<file path="src/rtl/signed_div_sequencer_pkg.sv">
// Shared types and sign helpers for the signed divide sequencer.
// Helpers work on a 64-bit word; callers size-cast to WIDTH.
package signed_div_pkg;

    localparam int MAXW = 64;

    typedef logic [MAXW-1:0] word_t;

    typedef enum logic [2:0] {
        IDLE,
        ISSUE,
        WAIT_DIV,
        FIXUP,
        RESULT
    } state_t;

    function automatic word_t cond_neg(input word_t v, input logic neg);
        return neg ? (~v + word_t'(1)) : v;
    endfunction

    function automatic word_t magnitude(input word_t v, input logic msb,
                                        input logic is_signed);
        return cond_neg(v, is_signed & msb);
    endfunction

endpackage

</file>
<file path="src/rtl/signed_div_sequencer_if.sv">
// Request, response and divider-core signals of the signed divide sequencer.
// slave = sequencer view, master = surrounding datapath / core view.
interface signed_div_sequencer_if #(
    parameter int WIDTH = 32
);
    logic             in_valid;
    logic             in_ready;
    logic             in_signed;
    logic [WIDTH-1:0] in_dividend;
    logic [WIDTH-1:0] in_divisor;
    logic             out_valid;
    logic             out_ready;
    logic [WIDTH-1:0] out_quotient;
    logic [WIDTH-1:0] out_remainder;
    logic             out_div_by_zero;
    logic             out_overflow;
    logic             div_go;
    logic [WIDTH-1:0] div_dividend;
    logic [WIDTH-1:0] div_divisor;
    logic             div_done;
    logic [WIDTH-1:0] div_quotient;
    logic [WIDTH-1:0] div_remainder;
    logic             div_divide_by_zero;

    modport slave (
        input  in_valid, in_signed, in_dividend, in_divisor,
        input  out_ready,
        input  div_done, div_quotient, div_remainder, div_divide_by_zero,
        output in_ready,
        output out_valid, out_quotient, out_remainder,
        output out_div_by_zero, out_overflow,
        output div_go, div_dividend, div_divisor
    );

    modport master (
        output in_valid, in_signed, in_dividend, in_divisor,
        output out_ready,
        output div_done, div_quotient, div_remainder, div_divide_by_zero,
        input  in_ready,
        input  out_valid, out_quotient, out_remainder,
        input  out_div_by_zero, out_overflow,
        input  div_go, div_dividend, div_divisor
    );
endinterface

</file>
<file path="src/rtl/signed_div_sequencer_fixup.sv">
// Combinational sign correction and zero/overflow conventions
// applied to the unsigned core result.
module sdiv_sign_fixup
    import signed_div_pkg::*;
#(
    parameter int WIDTH = 32
) (
    input  logic [WIDTH-1:0] q_raw,
    input  logic [WIDTH-1:0] r_raw,
    input  logic [WIDTH-1:0] dvd_orig,
    input  logic             dz,
    input  logic             ovf,
    input  logic             q_neg,
    input  logic             r_neg,
    output logic [WIDTH-1:0] q,
    output logic [WIDTH-1:0] r,
    output logic             dz_flag,
    output logic             ovf_flag
);
    localparam logic [WIDTH-1:0] MIN = {1'b1, {(WIDTH-1){1'b0}}};

    always_comb begin
        q        = WIDTH'(cond_neg(word_t'(q_raw), q_neg));
        r        = WIDTH'(cond_neg(word_t'(r_raw), r_neg));
        dz_flag  = 1'b0;
        ovf_flag = 1'b0;
        // Divide-by-zero outranks overflow.
        if (dz) begin
            q       = '1;
            r       = dvd_orig;
            dz_flag = 1'b1;
        end else if (ovf) begin
            q        = MIN;
            r        = '0;
            ovf_flag = 1'b1;
        end
    end
endmodule

</file>
<file path="src/rtl/signed_div_sequencer.sv">
// Signed/unsigned front-end around an unsigned iterative divider core.
// Optional SDIV_FASTPATH_EN: divisor magnitude 1 bypasses the core.
module signed_div_sequencer
    import signed_div_pkg::*;
#(
    parameter int WIDTH = 32
) (
    input logic clk,
    input logic rst,
    signed_div_sequencer_if.slave bus
);
    localparam logic [WIDTH-1:0] MIN = {1'b1, {(WIDTH-1){1'b0}}};

    state_t           state;
    logic             q_neg, r_neg, ovf, dz_raw;
    logic [WIDTH-1:0] dvd_orig, q_raw, r_raw;
    logic [WIDTH-1:0] a_mag, b_mag;
    logic [WIDTH-1:0] fx_q, fx_r;
    logic             fx_dz, fx_ovf;

    assign a_mag = WIDTH'(magnitude(word_t'(bus.in_dividend),
                                    bus.in_dividend[WIDTH-1],
                                    bus.in_signed));
    assign b_mag = WIDTH'(magnitude(word_t'(bus.in_divisor),
                                    bus.in_divisor[WIDTH-1],
                                    bus.in_signed));

    sdiv_sign_fixup #(.WIDTH(WIDTH)) u_fixup (
        .q_raw    (q_raw),
        .r_raw    (r_raw),
        .dvd_orig (dvd_orig),
        .dz       (dz_raw),
        .ovf      (ovf),
        .q_neg    (q_neg),
        .r_neg    (r_neg),
        .q        (fx_q),
        .r        (fx_r),
        .dz_flag  (fx_dz),
        .ovf_flag (fx_ovf)
    );

    always_ff @(posedge clk or posedge rst) begin
        if (rst) begin
            state               <= IDLE;
            q_neg               <= 1'b0;
            r_neg               <= 1'b0;
            ovf                 <= 1'b0;
            dz_raw              <= 1'b0;
            dvd_orig            <= '0;
            q_raw               <= '0;
            r_raw               <= '0;
            bus.in_ready        <= 1'b1;
            bus.out_valid       <= 1'b0;
            bus.out_quotient    <= '0;
            bus.out_remainder   <= '0;
            bus.out_div_by_zero <= 1'b0;
            bus.out_overflow    <= 1'b0;
            bus.div_go          <= 1'b0;
            bus.div_dividend    <= '0;
            bus.div_divisor     <= '0;
        end else begin
            bus.div_go <= 1'b0;
            unique case (state)
                IDLE: begin
                    if (bus.in_valid) begin
                        q_neg <= bus.in_signed &
                                 (bus.in_dividend[WIDTH-1] ^
                                  bus.in_divisor[WIDTH-1]);
                        r_neg <= bus.in_signed & bus.in_dividend[WIDTH-1];
                        ovf   <= bus.in_signed &
                                 (bus.in_dividend == MIN) &
                                 (bus.in_divisor == '1);
                        dvd_orig         <= bus.in_dividend;
                        bus.div_dividend <= a_mag;
                        bus.div_divisor  <= b_mag;
                        bus.in_ready     <= 1'b0;
`ifdef SDIV_FASTPATH_EN
                        if (b_mag == WIDTH'(1)) begin
                            q_raw  <= a_mag;
                            r_raw  <= '0;
                            dz_raw <= 1'b0;
                            state  <= FIXUP;
                        end else begin
                            bus.div_go <= 1'b1;
                            state      <= ISSUE;
                        end
`else
                        bus.div_go <= 1'b1;
                        state      <= ISSUE;
`endif
                    end
                end
                ISSUE: state <= WAIT_DIV;
                WAIT_DIV: begin
                    if (bus.div_done) begin
                        q_raw  <= bus.div_quotient;
                        r_raw  <= bus.div_remainder;
                        dz_raw <= bus.div_divide_by_zero;
                        state  <= FIXUP;
                    end
                end
                FIXUP: begin
                    bus.out_quotient    <= fx_q;
                    bus.out_remainder   <= fx_r;
                    bus.out_div_by_zero <= fx_dz;
                    bus.out_overflow    <= fx_ovf;
                    bus.out_valid       <= 1'b1;
                    state               <= RESULT;
                end
                RESULT: begin
                    if (bus.out_ready) begin
                        bus.out_valid <= 1'b0;
                        bus.in_ready  <= 1'b1;
                        state         <= IDLE;
                    end
                end
                default: state <= IDLE;
            endcase
        end
    end
endmodule

</file>
<file path="src/flat_wrapper.sv">
// flat-port wrapper written by rule: the top's interface ports become plain ports
module signed_div_sequencer_flat import signed_div_pkg::*;
#(
    parameter int WIDTH = 32
)
  (clk, rst, bus_in_valid, bus_in_signed, bus_in_dividend, bus_in_divisor, bus_out_ready, bus_div_done, bus_div_quotient, bus_div_remainder, bus_div_divide_by_zero, bus_in_ready, bus_out_valid, bus_out_quotient, bus_out_remainder, bus_out_div_by_zero, bus_out_overflow, bus_div_go, bus_div_dividend, bus_div_divisor);
  signed_div_sequencer_if #(.WIDTH(WIDTH)) bus_i ();
  input logic clk;
  input logic rst;
  input wire logic [$bits(bus_i.in_valid)-1:0] bus_in_valid;
  input wire logic [$bits(bus_i.in_signed)-1:0] bus_in_signed;
  input wire logic [$bits(bus_i.in_dividend)-1:0] bus_in_dividend;
  input wire logic [$bits(bus_i.in_divisor)-1:0] bus_in_divisor;
  input wire logic [$bits(bus_i.out_ready)-1:0] bus_out_ready;
  input wire logic [$bits(bus_i.div_done)-1:0] bus_div_done;
  input wire logic [$bits(bus_i.div_quotient)-1:0] bus_div_quotient;
  input wire logic [$bits(bus_i.div_remainder)-1:0] bus_div_remainder;
  input wire logic [$bits(bus_i.div_divide_by_zero)-1:0] bus_div_divide_by_zero;
  output wire logic [$bits(bus_i.in_ready)-1:0] bus_in_ready;
  output wire logic [$bits(bus_i.out_valid)-1:0] bus_out_valid;
  output wire logic [$bits(bus_i.out_quotient)-1:0] bus_out_quotient;
  output wire logic [$bits(bus_i.out_remainder)-1:0] bus_out_remainder;
  output wire logic [$bits(bus_i.out_div_by_zero)-1:0] bus_out_div_by_zero;
  output wire logic [$bits(bus_i.out_overflow)-1:0] bus_out_overflow;
  output wire logic [$bits(bus_i.div_go)-1:0] bus_div_go;
  output wire logic [$bits(bus_i.div_dividend)-1:0] bus_div_dividend;
  output wire logic [$bits(bus_i.div_divisor)-1:0] bus_div_divisor;
  assign bus_i.in_valid = bus_in_valid;
  assign bus_i.in_signed = bus_in_signed;
  assign bus_i.in_dividend = bus_in_dividend;
  assign bus_i.in_divisor = bus_in_divisor;
  assign bus_i.out_ready = bus_out_ready;
  assign bus_i.div_done = bus_div_done;
  assign bus_i.div_quotient = bus_div_quotient;
  assign bus_i.div_remainder = bus_div_remainder;
  assign bus_i.div_divide_by_zero = bus_div_divide_by_zero;
  assign bus_in_ready = bus_i.in_ready;
  assign bus_out_valid = bus_i.out_valid;
  assign bus_out_quotient = bus_i.out_quotient;
  assign bus_out_remainder = bus_i.out_remainder;
  assign bus_out_div_by_zero = bus_i.out_div_by_zero;
  assign bus_out_overflow = bus_i.out_overflow;
  assign bus_div_go = bus_i.div_go;
  assign bus_div_dividend = bus_i.div_dividend;
  assign bus_div_divisor = bus_i.div_divisor;
  signed_div_sequencer #(.WIDTH(WIDTH)) u_core (.clk(clk), .rst(rst), .bus(bus_i));
endmodule
</file>
<file path="config.mk">
export PLATFORM = asap7
export DESIGN_NAME = signed_div_sequencer_flat
export DESIGN_NICKNAME = d
export VERILOG_FILES = /design/src/rtl/signed_div_sequencer_pkg.sv /design/src/rtl/signed_div_sequencer_if.sv /design/src/rtl/signed_div_sequencer_fixup.sv /design/src/rtl/signed_div_sequencer.sv /design/src/flat_wrapper.sv
export SDC_FILE = /design/constraint.sdc
export NUM_CORES = 1
export LEC_CHECK = 0
export BUFFER_PORTS_ARGS = -buffer_cell BUFx2_ASAP7_75t_R
export CORE_MARGIN = 1.5
export CORE_UTILIZATION = 35
export CORNER = TC
export CTS_CLUSTER_DIAMETER = 10
export DETAILED_ROUTE_END_ITERATION = 6
export PLACE_DENSITY_LB_ADDON = 0.3
export SKIP_LAST_GASP = 1
export SLEW_MARGIN = 30
export SYNTH_ARGS = -nofsm -noshare
export SYNTH_HDL_FRONTEND = slang
export SYNTH_SLANG_ARGS = --single-unit
</file>
<file path="constraint.sdc">
# times in ps, capacitances in fF
create_clock -name clk -period 2080 [get_ports clk]
set_clock_uncertainty 15 [all_clocks]
set_input_delay 416 -clock clk [delete_from_list [all_inputs] [get_ports clk]]
set_output_delay 416 -clock clk [all_outputs]
set_load 2 [all_outputs]
</file>
==> results by group, run 1 <==
Timing
  • Hold Fails Final Rpt: 0
  • Endpoints failing setup: 0
  • Worst Slack Setup Final: 1278 ps
  • Tightest Pin Transition: 208 ps
  • Worst slew margin: 35.1%
  • Worst hold slack: 42.0 ps
  • Fin crit share: 38.6%
  • Tmin final: 802 ps
  • Sum Neg Setup Slack: 0 ps
  • Slew Limit Fails: 0
  • F_max: 1.25 GHz
  • RSZ-0062 raised after global routing: no

Layout
  • Most frequent cells in the layout: BUFx2, DFFASRHQNx1, TIEHIx1, OA21x2, INVx1
  • N_diodes: 0
  • Layout cell share with drive strength beyond 1: 37.2%
  • Commonest non-fill, non-tap cell in the layout: BUFx2
  • Fin util: 42.3%
  • Area Growth Syn to Fin: 19.2%
  • Final nets: 1972
  • Design area: 241 sq um
  • Fillcell total: 2898

Drt
  • DR WL M4: 535 um
  • DRT Wirelength: 5350 um
  • M2 wire length: 2040 um
  • Initial drt markers: 320
  • Highest Signal Layer: M5
  • DRT antenna net count: 0
  • Routed M3 length: 2490 um
  • DRC: 0
  • Via/cell ratio: 7.44
  • Vias: 15100
  • Detailed Routing Iterations Pass 1: 4
  • WL/cell: 2.64 um

Critical path
  • Critical path type: primary input to register
  • CP arrival: 856 ps
  • CP max FO: 56
  • Startpoint Class: primary input
  • CP required: 2133 ps
  • CP endpoint kind: register

Clocking
  • CTS clk-pin slew, worst paths: 17 ps
  • CTS Buffer Depth: 3
  • H-tree levels: 1
  • CTS tree: done
  • Clk root buf: BUFx8
  • # hold bufs at CTS: 0
  • Clk Latency, worst-skew pair: 93 ps
  • Cts bufs inserted: 19
  • Number of gates resized after cts: 0
  • Clock Sinks: 235
  • Number of setup buffers added after CTS: 0

Synthesis
  • Syn. warnings: 1
  • Syn Inst Count: 1398
  • Most area-consuming cells after synthesis: DFFASRHQNx1, OA21x2, XOR2x2
  • Most common flop cell mapped by yosys: DFFASRHQNx1
  • Seq cells post-synth: 235
  • Post-synthesis sequential area ratio: 44.0%
  • Synth area leader: DFFASRHQNx1
  • Mean Syn Cell Area: 0.145 sq um
  • Syn Std Cell Area: 202 sq um
  • Yosys top cell area share: 44.0%
  • Synth cell types: 35
  • Fraction of registers with async set/reset: 100%

Floorplan
  • Die W: 27.0 um
  • Row cnt: 88
  • Chip Height: 27.0 um
  • Core area: 570 sq um
  • Die ar.: 731 sq um
  • Initial core utilization: 35.5%
  • IO Count: 268

Global routing
  • GR Overflow Total: 0
  • GRT Total Usage: 8.54%
  • First-pass GRT wire length: 7990 um
  • Vias in the first global route: 13400
  • Largest net degree at the start of global routing: 129

Placed design
  • GP Congestion: 0.576
  • Setup slack after placement: 1215 ps
  • Placed inst area: 230 sq um
  • HPWL after DPL: 3890 um
  • Port buffer count: 267

Power
  • Leakage: 167 nW
  • Power Density: 3260 mW/mm^2
  • Max VDD drop: 811 uV

Run status
  • Result of the run: finished, final reports clean

Hold path
  • Hold Crit Class: register to register

Job
  • Max_cap viols: 0
sequential cells by signal (all words and copies together), names as in the netlist:
name / cells
u_core.bus.out_quotient: 32
u_core.bus.div_divisor: 32
u_core.bus.out_valid: 1
u_core.ovf: 1
u_core.bus.out_div_by_zero: 1
u_core.r_neg: 1
u_core.bus.in_ready: 1
u_core.dvd_orig: 32
u_core.state: 3
u_core.q_neg: 1
u_core.q_raw: 32
u_core.r_raw: 32
u_core.bus.out_overflow: 1
u_core.bus.div_dividend: 31
u_core.dz_raw: 1
u_core.bus.div_go: 1
u_core.bus.out_remainder: 32
metrics by stage:
step | power [mW] | std cells
floorplan | 0.586 | 1632
global route | 0.817 | 2025
detailed placement | 0.661 | 1984
CTS | 0.786 | 2017
finish | 0.785 | 2025
global placement | 0.659 | 1984
cell families (layout without fill, tap and decap cells):
logic type	after synthesis	count (layout)	synth area share [%]
AOI/OAI and AO/OA	454	454	25.2
and+or+nand+nor	367	367	16.9
buffers and inverters	257	474	7.24
DFF	235	235	44.0
xor gates and xnor gates	84	84	6.66
other	1	235	0.0216
Yosys cell counts (18+ instances only):
| library cell | instances |
|---|---|
| DFFASRHQNx1 | 235 |
| AOI21x1 | 27 |
| OR2x2 | 24 |
| XOR2x2 | 73 |
| AO21x1 | 104 |
| BUFx2 | 99 |
| INVx1 | 154 |
| AND3x1 | 47 |
| NAND2x1 | 112 |
| OR4x1 | 18 |
| OR3x1 | 68 |
| AND4x1 | 50 |
| OA21x2 | 198 |
| OAI21x1 | 53 |
| AND2x2 | 18 |
final timing paths:
check / from / end / slack, ps / cells past startpoint
max: bus_div_done / u_core.r_raw[22]$_DFFE_PP0P_ / 1278 / 7
min reg2reg: u_core.bus.out_remainder[16]$_DFFE_PP0P_ / u_core.bus.out_remainder[16]$_DFFE_PP0P_ / 42 / 1
min: u_core.bus.out_remainder[16]$_DFFE_PP0P_ / u_core.bus.out_remainder[16]$_DFFE_PP0P_ / 42 / 1
max in group asynchronous: rst / u_core.dvd_orig[21]$_DFFE_PP0P_ / 1497 / 5
min in group asynchronous: rst / u_core.bus.out_quotient[8]$_DFFE_PP0P_ / 339 / 2
max reg2reg: u_core.state[2]$_DFFE_PP0P_ / u_core.r_raw[22]$_DFFE_PP0P_ / 1462 / 7
power by group:
part / internal, mW / total [mW] / switching (mW) / leakage (nW)
logic: 0.198 / 0.375 / 0.177 / 112
registers: 0.229 / 0.286 / 0.0575 / 43.9
clock network: 0.0643 / 0.124 / 0.0596 / 11.2
per-layer routing:
metal | global-route usage, % | up-vias
M7 | 0 | -
M6 | 0 | 0
M5 | 2.61 | 0
M4 | 2.80 | 199
M3 | 16.4 | 865
M2 | 20.1 | 8541
M1 | - | 5454
final cells by class:
type / instances / area (sq um) / share of cell area (%)
inverter: 154 / 6.79 / 2.82
multi-input combinational: 905 / 98.5 / 40.9
tie: 235 / 10.3 / 4.26
timing repair buffer: 287 / 23.0 / 9.52
tap: 176 / 5.13 / 2.13
clock buffer: 21 / 5.90 / 2.45
sequential: 235 / 89.1 / 36.9
clock inverter: 12 / 2.45 / 1.02
critical path, stage by stage:
cell and delay (ps):
BUFx2 15, INVx1 8, OR4x1 104, BUFx3 87
BUFx3 85, NAND2x1 35, OA21x2 27
Power figures use the tool's default switching activity.
==> run 2, diff against run 1 <==
==> constraint.sdc (replaced) <==
# times in ps, capacitances in fF
create_clock -name clk -period 725 [get_ports clk]
set_clock_uncertainty 15 [all_clocks]
set_input_delay 145 -clock clk [delete_from_list [all_inputs] [get_ports clk]]
set_output_delay 145 -clock clk [all_outputs]
set_load 2 [all_outputs]
==> run 2 against run 1 <==
Net effect: clock power rose to 2.8 times the previous value; critical path depth down 1; total power increased to 2.9 times the previous value; final cell count hardly changed; largest power group unchanged; critical path type is now register to register; largest cell class unchanged.
==> results by group, run 2 (same netlist as run 1, synthesis figures left out) <==
Timing
  • RSZ-0062 raised after global routing: no
  • Worst Slack Setup Final: 287 ps (-990 ps)
  • Fin crit share: 60.4%
  • Sum Neg Setup Slack: 0 ps (unchanged)
  • Slew Limit Fails: 0 (unchanged)
  • Tmin final: 438 ps
  • Tightest Pin Transition: 210 ps (+1.97 ps)
  • Endpoints failing setup: 0 (unchanged)
  • Hold Fails Final Rpt: 0 (unchanged)
  • F_max: 2.29 GHz
  • Worst slew margin: 34.4% (-0.62 points)

Clocking
  • Cts bufs inserted: 18 (-1)
  • CTS clk-pin slew, worst paths: 15 ps (-2 ps)
  • Clock Sinks: 235 (unchanged)
  • CTS tree: done
  • Number of setup buffers added after CTS: 0 (unchanged)
  • H-tree levels: 1 (unchanged)
  • Number of gates resized after cts: 0 (unchanged)
  • # hold bufs at CTS: 0 (unchanged)
  • CTS Buffer Depth: 3 (unchanged)
  • Clk root buf: BUFx8
  • Clk Latency, worst-skew pair: 91 ps (-3 ps)

Hold path
  • WHS Path Cells: 1 (unchanged)
  • Hold Crit Class: register to register

Floorplan
  • Die W: 27.0 um (unchanged)
  • Die ar.: 731 sq um (unchanged)
  • Initial core utilization: 35.5% (unchanged)
  • Core area: 570 sq um (unchanged)
  • Row cnt: 88 (unchanged)
  • Chip Height: 27.0 um (unchanged)
  • IO Count: 268 (unchanged)

Global routing
  • Vias in the first global route: 13600 (+1.2%)
  • Largest net degree at the start of global routing: 129 (unchanged)
  • GRT Total Usage: 8.64% (+0.10 points)
  • First-pass GRT wire length: 8100 um (+1.4%)
  • GR Overflow Total: 0 (unchanged)

Critical path
  • CP delay by family, top: buffers and inverters
  • CP peak stage delay: 76 ps (-28 ps)
  • CP required: 777 ps (-1356 ps)
  • WP buf/inv: 3 (-1)
  • Cell Chain, Critical Path: BUFx3 -> INVx1 -> OR4x1 -> BUFx6f -> NAND2x1 -> OA21x2
  • CP Depth: 6 (-1)
  • CP arrival: 490 ps (-366 ps)
  • Reg2reg path depth: 6 (-1)
  • CP endpoint kind: register
  • CP max FO: 77 (+38%)
  • Slowest cell on the critical path: OR4x1
  • Startpoint Class: register
  • Critical path type: register to register

Power
  • Max VDD drop: 2580 uV (+220%)
  • Power Density: 9380 mW/mm^2 (+190%)
  • Leakage: 167 nW (+0.33%)

Drt
  • DR WL M4: 566 um (+5.8%)
  • WL/cell: 2.67 um (+1.1%)
  • DRC: 0 (unchanged)
  • Vias: 15100 (+0.17%)
  • DRT Wirelength: 5410 um (+1.1%)
  • M2 wire length: 2040 um (unchanged)
  • Via/cell ratio: 7.45 (+0.12%)
  • Detailed Routing Iterations Pass 1: 4 (unchanged)
  • Initial drt markers: 339 (+5.9%)
  • DRT antenna net count: 0 (unchanged)
  • Routed M3 length: 2570 um (+3.0%)

Placed design
  • Setup slack after placement: 244 ps (-971 ps)
  • HPWL after DPL: 3940 um (+1.3%)
  • GP Congestion: 0.574 (-0.30%)
  • Port buffer count: 267 (unchanged)

Layout
  • Area Growth Syn to Fin: 19.1% (about the same)
  • Most frequent cells in the layout: BUFx2, DFFASRHQNx1, TIEHIx1, OA21x2, INVx1
  • Fillcell total: 2819 (-2.7%)
  • N_diodes: 0 (unchanged)
  • Commonest non-fill, non-tap cell in the layout: BUFx2
  • Layout cell share with drive strength beyond 1: 37.2% (about the same)
  • Final nets: 1973 (+0.051%)

Run status
  • Result of the run: finished, final reports clean

Job
  • Max_cap viols: 0 (unchanged)
-- run 2: changes by cell type in the layout (fill, tap and decap cells not counted), sizes merged --
cell | before | now
CKINVDC | 5 | 4
BUF | 308 | 311
INV | 161 | 160
-- run 2: worst paths after layout --
path,start,end,slack (ps)
max,u_core.state[2]$_DFFE_PP0P_,u_core.r_raw[21]$_DFFE_PP0P_,287
min,u_core.bus.out_remainder[16]$_DFFE_PP0P_,u_core.bus.out_remainder[16]$_DFFE_PP0P_,42
max reg2reg,u_core.state[2]$_DFFE_PP0P_,u_core.r_raw[21]$_DFFE_PP0P_,287
min reg2reg,u_core.bus.out_remainder[16]$_DFFE_PP0P_,u_core.bus.out_remainder[16]$_DFFE_PP0P_,42
max in group asynchronous,rst,u_core.r_raw[24]$_DFFE_PP0P_,453
min in group asynchronous,rst,u_core.bus.out_quotient[8]$_DFFE_PP0P_,71
-- run 2: layer usage --
metal | up-vias | global-route usage (%) | part of all wire (%)
M4 | 174 | 2.97 | 10
M3 | 914 | 17.1 | 47
M5 | 2 | 2.13 | 4.3
M6 | 0 | 0 | 0.055
M1 | 5456 | - | -
M2 | 8538 | 20.0 | 38
M7 | - | 0 | 0
-- run 2: area by class of cell --
class / instances / area (sq um) / share of cell area (%)
Sequential cell: 235 / 89.1 / 37.0
Tie cell: 235 / 10.3 / 4.27
Inverter: 154 / 6.82 / 2.83
Clock buffer: 22 / 6.04 / 2.51
Multi-Input combinational cell: 905 / 98.5 / 40.9
Timing Repair Buffer: 289 / 23.0 / 9.53
Clock inverter: 10 / 2.10 / 0.871
Tap cell: 176 / 5.13 / 2.13
-- run 2: power by group --
group | switching (mW) | internal (mW) | total, mW
Sequential | 0.172 | 0.656 | 0.828
Combinational | 0.507 | 0.573 | 1.08
Clock | 0.166 | 0.186 | 0.353
Total | 0.845 | 1.42 | 2.26
-- run 2: through the flow --
step | cells | cell area [sq um] | total power [mW] | utilization, % | hold slack [ps]
after floorplan | 1632 | 213 | 1.68 | - | 40.1
after global placement | 1987 | 231 | 1.90 | 40.5 | 42.1
after detailed placement | 1987 | 231 | 1.90 | 40.5 | 43.0
after CTS | 2019 | 239 | 2.26 | 42.0 | 42.7
after global routing | 2026 | 241 | 2.35 | 42.3 | 44.4
final | 2026 | 241 | 2.26 | 42.3 | 42.2
==> run 3, diff against run 2 <==
==> constraint.sdc (replaced) <==
# times in ps, capacitances in fF
create_clock -name clk -period 370 [get_ports clk]
set_clock_uncertainty 15 [all_clocks]
set_input_delay 74 -clock clk [delete_from_list [all_inputs] [get_ports clk]]
set_output_delay 74 -clock clk [all_outputs]
set_load 2 [all_outputs]
==> run 3 against run 2 <==
Net effect: the run now ends with setup timing unresolved; count of clock-buffer cells in the layout unchanged; sequential power increased by 94%; clock power increased by 78%; non-clock buffer count increased by 114; flip-flop and latch count unchanged; critical path type unchanged.
==> results by group, run 3 (same netlist as run 1, synthesis figures left out) <==
Placed design
  • Setup slack after placement: 8.82 ps (-235 ps)
  • GP Congestion: 0.570 (-0.77%)
  • Port buffer count: 267 (unchanged)
  • Placed cells: 2030 (+2.2%)
  • HPWL after DPL: 4110 um (+4.3%)

Timing
  • RSZ-0062 raised after global routing: no
  • Hold Fails Final Rpt: 0 (unchanged)
  • Fin crit share: 102% (+41 points)
  • Tightest Pin Transition: 235 ps (+24.9 ps)
  • Slew Limit Fails: 0 (unchanged)
  • Endpoints failing setup: 5 (+5)
  • F_max: 2.66 GHz (+16%)
  • Sum Neg Setup Slack: -13.0 ps (-13.0 ps)
  • Worst slew margin: 26.7% (-7.8 points)
  • Tmin final: 376 ps (-61.3 ps)
  • Worst Slack Setup Final: -6.29 ps (-294 ps)

Layout
  • Area occupied by registers: 89.1 sq um (unchanged)
  • Layout cell share with drive strength beyond 1: 40.8% (+3.5 points)
  • Fillcell total: 2867 (+1.7%)
  • Area Growth Syn to Fin: 22.8%
  • N_diodes: 0 (unchanged)
  • Footprint of the multi-input gates: 98.5 sq um (unchanged)
  • Fin util: 43.6% (+1.3 points)
  • Post-Layout Cell Count: 2136 (+5.4%)
  • Final nets: 2086 (+5.7%)
  • Commonest non-fill, non-tap cell in the layout: BUFx2
  • Most frequent cells in the layout: BUFx2, DFFASRHQNx1, TIEHIx1, OA21x2, INVx1

Power
  • Tot Pwr: 4.39 mW (+94%)
  • Power Density: 17700 mW/mm^2 (+88%)
  • Leakage: 176 nW (+5.1%)
  • Max VDD drop: 4610 uV (+79%)

Global routing
  • Vias in the first global route: 14000 (+3.1%)
  • GRT Total Usage: 8.68% (+0.042 points)
  • GR Overflow Total: 0 (unchanged)
  • Largest net degree at the start of global routing: 95 (-26%)
  • First-pass GRT wire length: 8160 um (+0.68%)

Clocking
  • CTS clk-pin slew, worst paths: 19 ps (+4 ps)
  • CTS Buffer Depth: 3 (unchanged)
  • Clock Sinks: 235 (unchanged)
  • Number of setup buffers added after CTS: 0 (unchanged)
  • H-tree levels: 1 (unchanged)
  • Number of gates resized after cts: 0 (unchanged)
  • CTS tree: done
  • Clk Latency, worst-skew pair: 86 ps (-5 ps)
  • Clk root buf: BUFx8
  • Cts bufs inserted: 17 (-1)

Critical path
  • WP buf/inv: 1 (-2)
  • Slowest cell on the critical path: DFFASRHQNx1
  • CP peak stage delay: 87 ps (+11 ps)
  • R2R Path End: u_core.bus.div_dividend[27]$_DFFE_PP0P_
  • Critical path type: register to register
  • CP Depth: 5 (-1)
  • Cell Chain, Critical Path: AND3x1 -> NAND2x1 -> BUFx24 -> AOI211x1 -> AO221x1
  • CP endpoint kind: register
  • Startpoint Class: register
  • CP Capture Point: u_core.bus.div_dividend[27]$_DFFE_PP0P_
  • R2R Path Start: u_core.state[1]$_DFFE_PP0P_
  • CP required: 417 ps (-360 ps)
  • Slack of the worst reg-to-reg path: -6 ps (-294 ps)
  • CP delay by family, top: flip-flops
  • CP max FO: 94 (+22%)
  • Crit path launch: u_core.state[1]$_DFFE_PP0P_
  • CP arrival: 423 ps (-66 ps)
  • Reg2reg path depth: 5 (-1)

Floorplan
  • Core area: 570 sq um (unchanged)
  • IO Count: 268 (unchanged)
  • Initial core utilization: 35.5% (unchanged)
  • Chip Height: 27.0 um (unchanged)
  • Row cnt: 88 (unchanged)
  • Die W: 27.0 um (unchanged)
  • Die ar.: 731 sq um (unchanged)

Drt
  • Vias: 15600 (+3.6%)
  • Detailed Routing Iterations Pass 1: 4 (unchanged)
  • DRC: 0 (unchanged)
  • DRT antenna net count: 0 (unchanged)
  • Via/cell ratio: 7.31 (-1.8%)
  • WL/cell: 2.55 um (-4.5%)
  • Initial drt markers: 342 (+0.88%)
  • DRT Wirelength: 5450 um (+0.72%)

Hold path
  • Hold Crit Class: primary input to register

Job
  • Max_cap viols: 0 (unchanged)

Run status
  • Failing checks: setup timing
  • Result of the run: complete, but fails checks
-- run 3: layout make-up --
class	instances	area share, %
well taps	176	2.07
flip-flops and latches	235	35.9
tie cells	235	4.14
inverters	154	2.75
multi-input cells	905	39.7
clock inverters	6	0.428
repair buffers	403	12.8
clock buffers	22	2.30
-- run 3: repair_timing --
item / 4_1_cts / 5_1_grt
endpoints found under the setup margin: 0 / 0
hold buffers: 75 / 2
endpoints found under the hold margin: 75 / 19
-- run 3: through the flow --
| stage | hold slack (ps) | area [sq um] |
|---|---|---|
| after floorplan | 40.1 | 213 |
| after global placement | 42.4 | 236 |
| after detailed placement | 42.4 | 236 |
| after CTS | 0.869 | 248 |
| after global routing | 0.342 | 248 |
| final | 4.46 | 248 |
-- run 3: worst min path at each step --
stage / slack (ps) / cells after the start / endpoint / startpoint
floorplan: 40 / 1 / u_core.bus.div_dividend[31]$_DFFE_PP0P_ / u_core.bus.div_dividend[31]$_DFFE_PP0P_
finish: 4 / 2 / u_core.dvd_orig[8]$_DFFE_PP0P_ / bus_in_dividend[8]
CTS: 0.9 / 2 / u_core.dvd_orig[27]$_DFFE_PP0P_ / bus_in_dividend[27]
global route: 0.3 / 2 / u_core.dvd_orig[8]$_DFFE_PP0P_ / bus_in_dividend[8]
detailed placement: 42 / 1 / u_core.bus.out_remainder[16]$_DFFE_PP0P_ / u_core.bus.out_remainder[16]$_DFFE_PP0P_
global placement: 42 / 1 / u_core.bus.out_quotient[31]$_DFFE_PP0P_ / u_core.bus.out_quotient[31]$_DFFE_PP0P_
-- run 3: report_power, final --
| part | switching [mW] | internal [mW] |
|---|---|---|
| logic | 1.01 | 1.14 |
| registers | 0.327 | 1.29 |
| clock network | 0.294 | 0.333 |
-- run 3: routing by layer --
metal | share of wire, % | global-route usage [%] | wire (um) | vias to the layer above
M7 | 0 | 0 | 0 | -
M6 | 0 | 0 | 0 | 0
M5 | 4.3 | 2.11 | 234 | 0
M4 | 10 | 3.02 | 560 | 188
M3 | 48 | 17.4 | 2630 | 926
M2 | 37 | 19.9 | 2020 | 8831
M1 | - | - | - | 5679
-- run 3: worst reg2reg max path, stage by stage (launching register included) --
cell and delay (ps):
DFFASRHQNx1 87, AND3x1 43, NAND2x1 27, BUFx24 42, AOI211x1 108, AO221x1 30
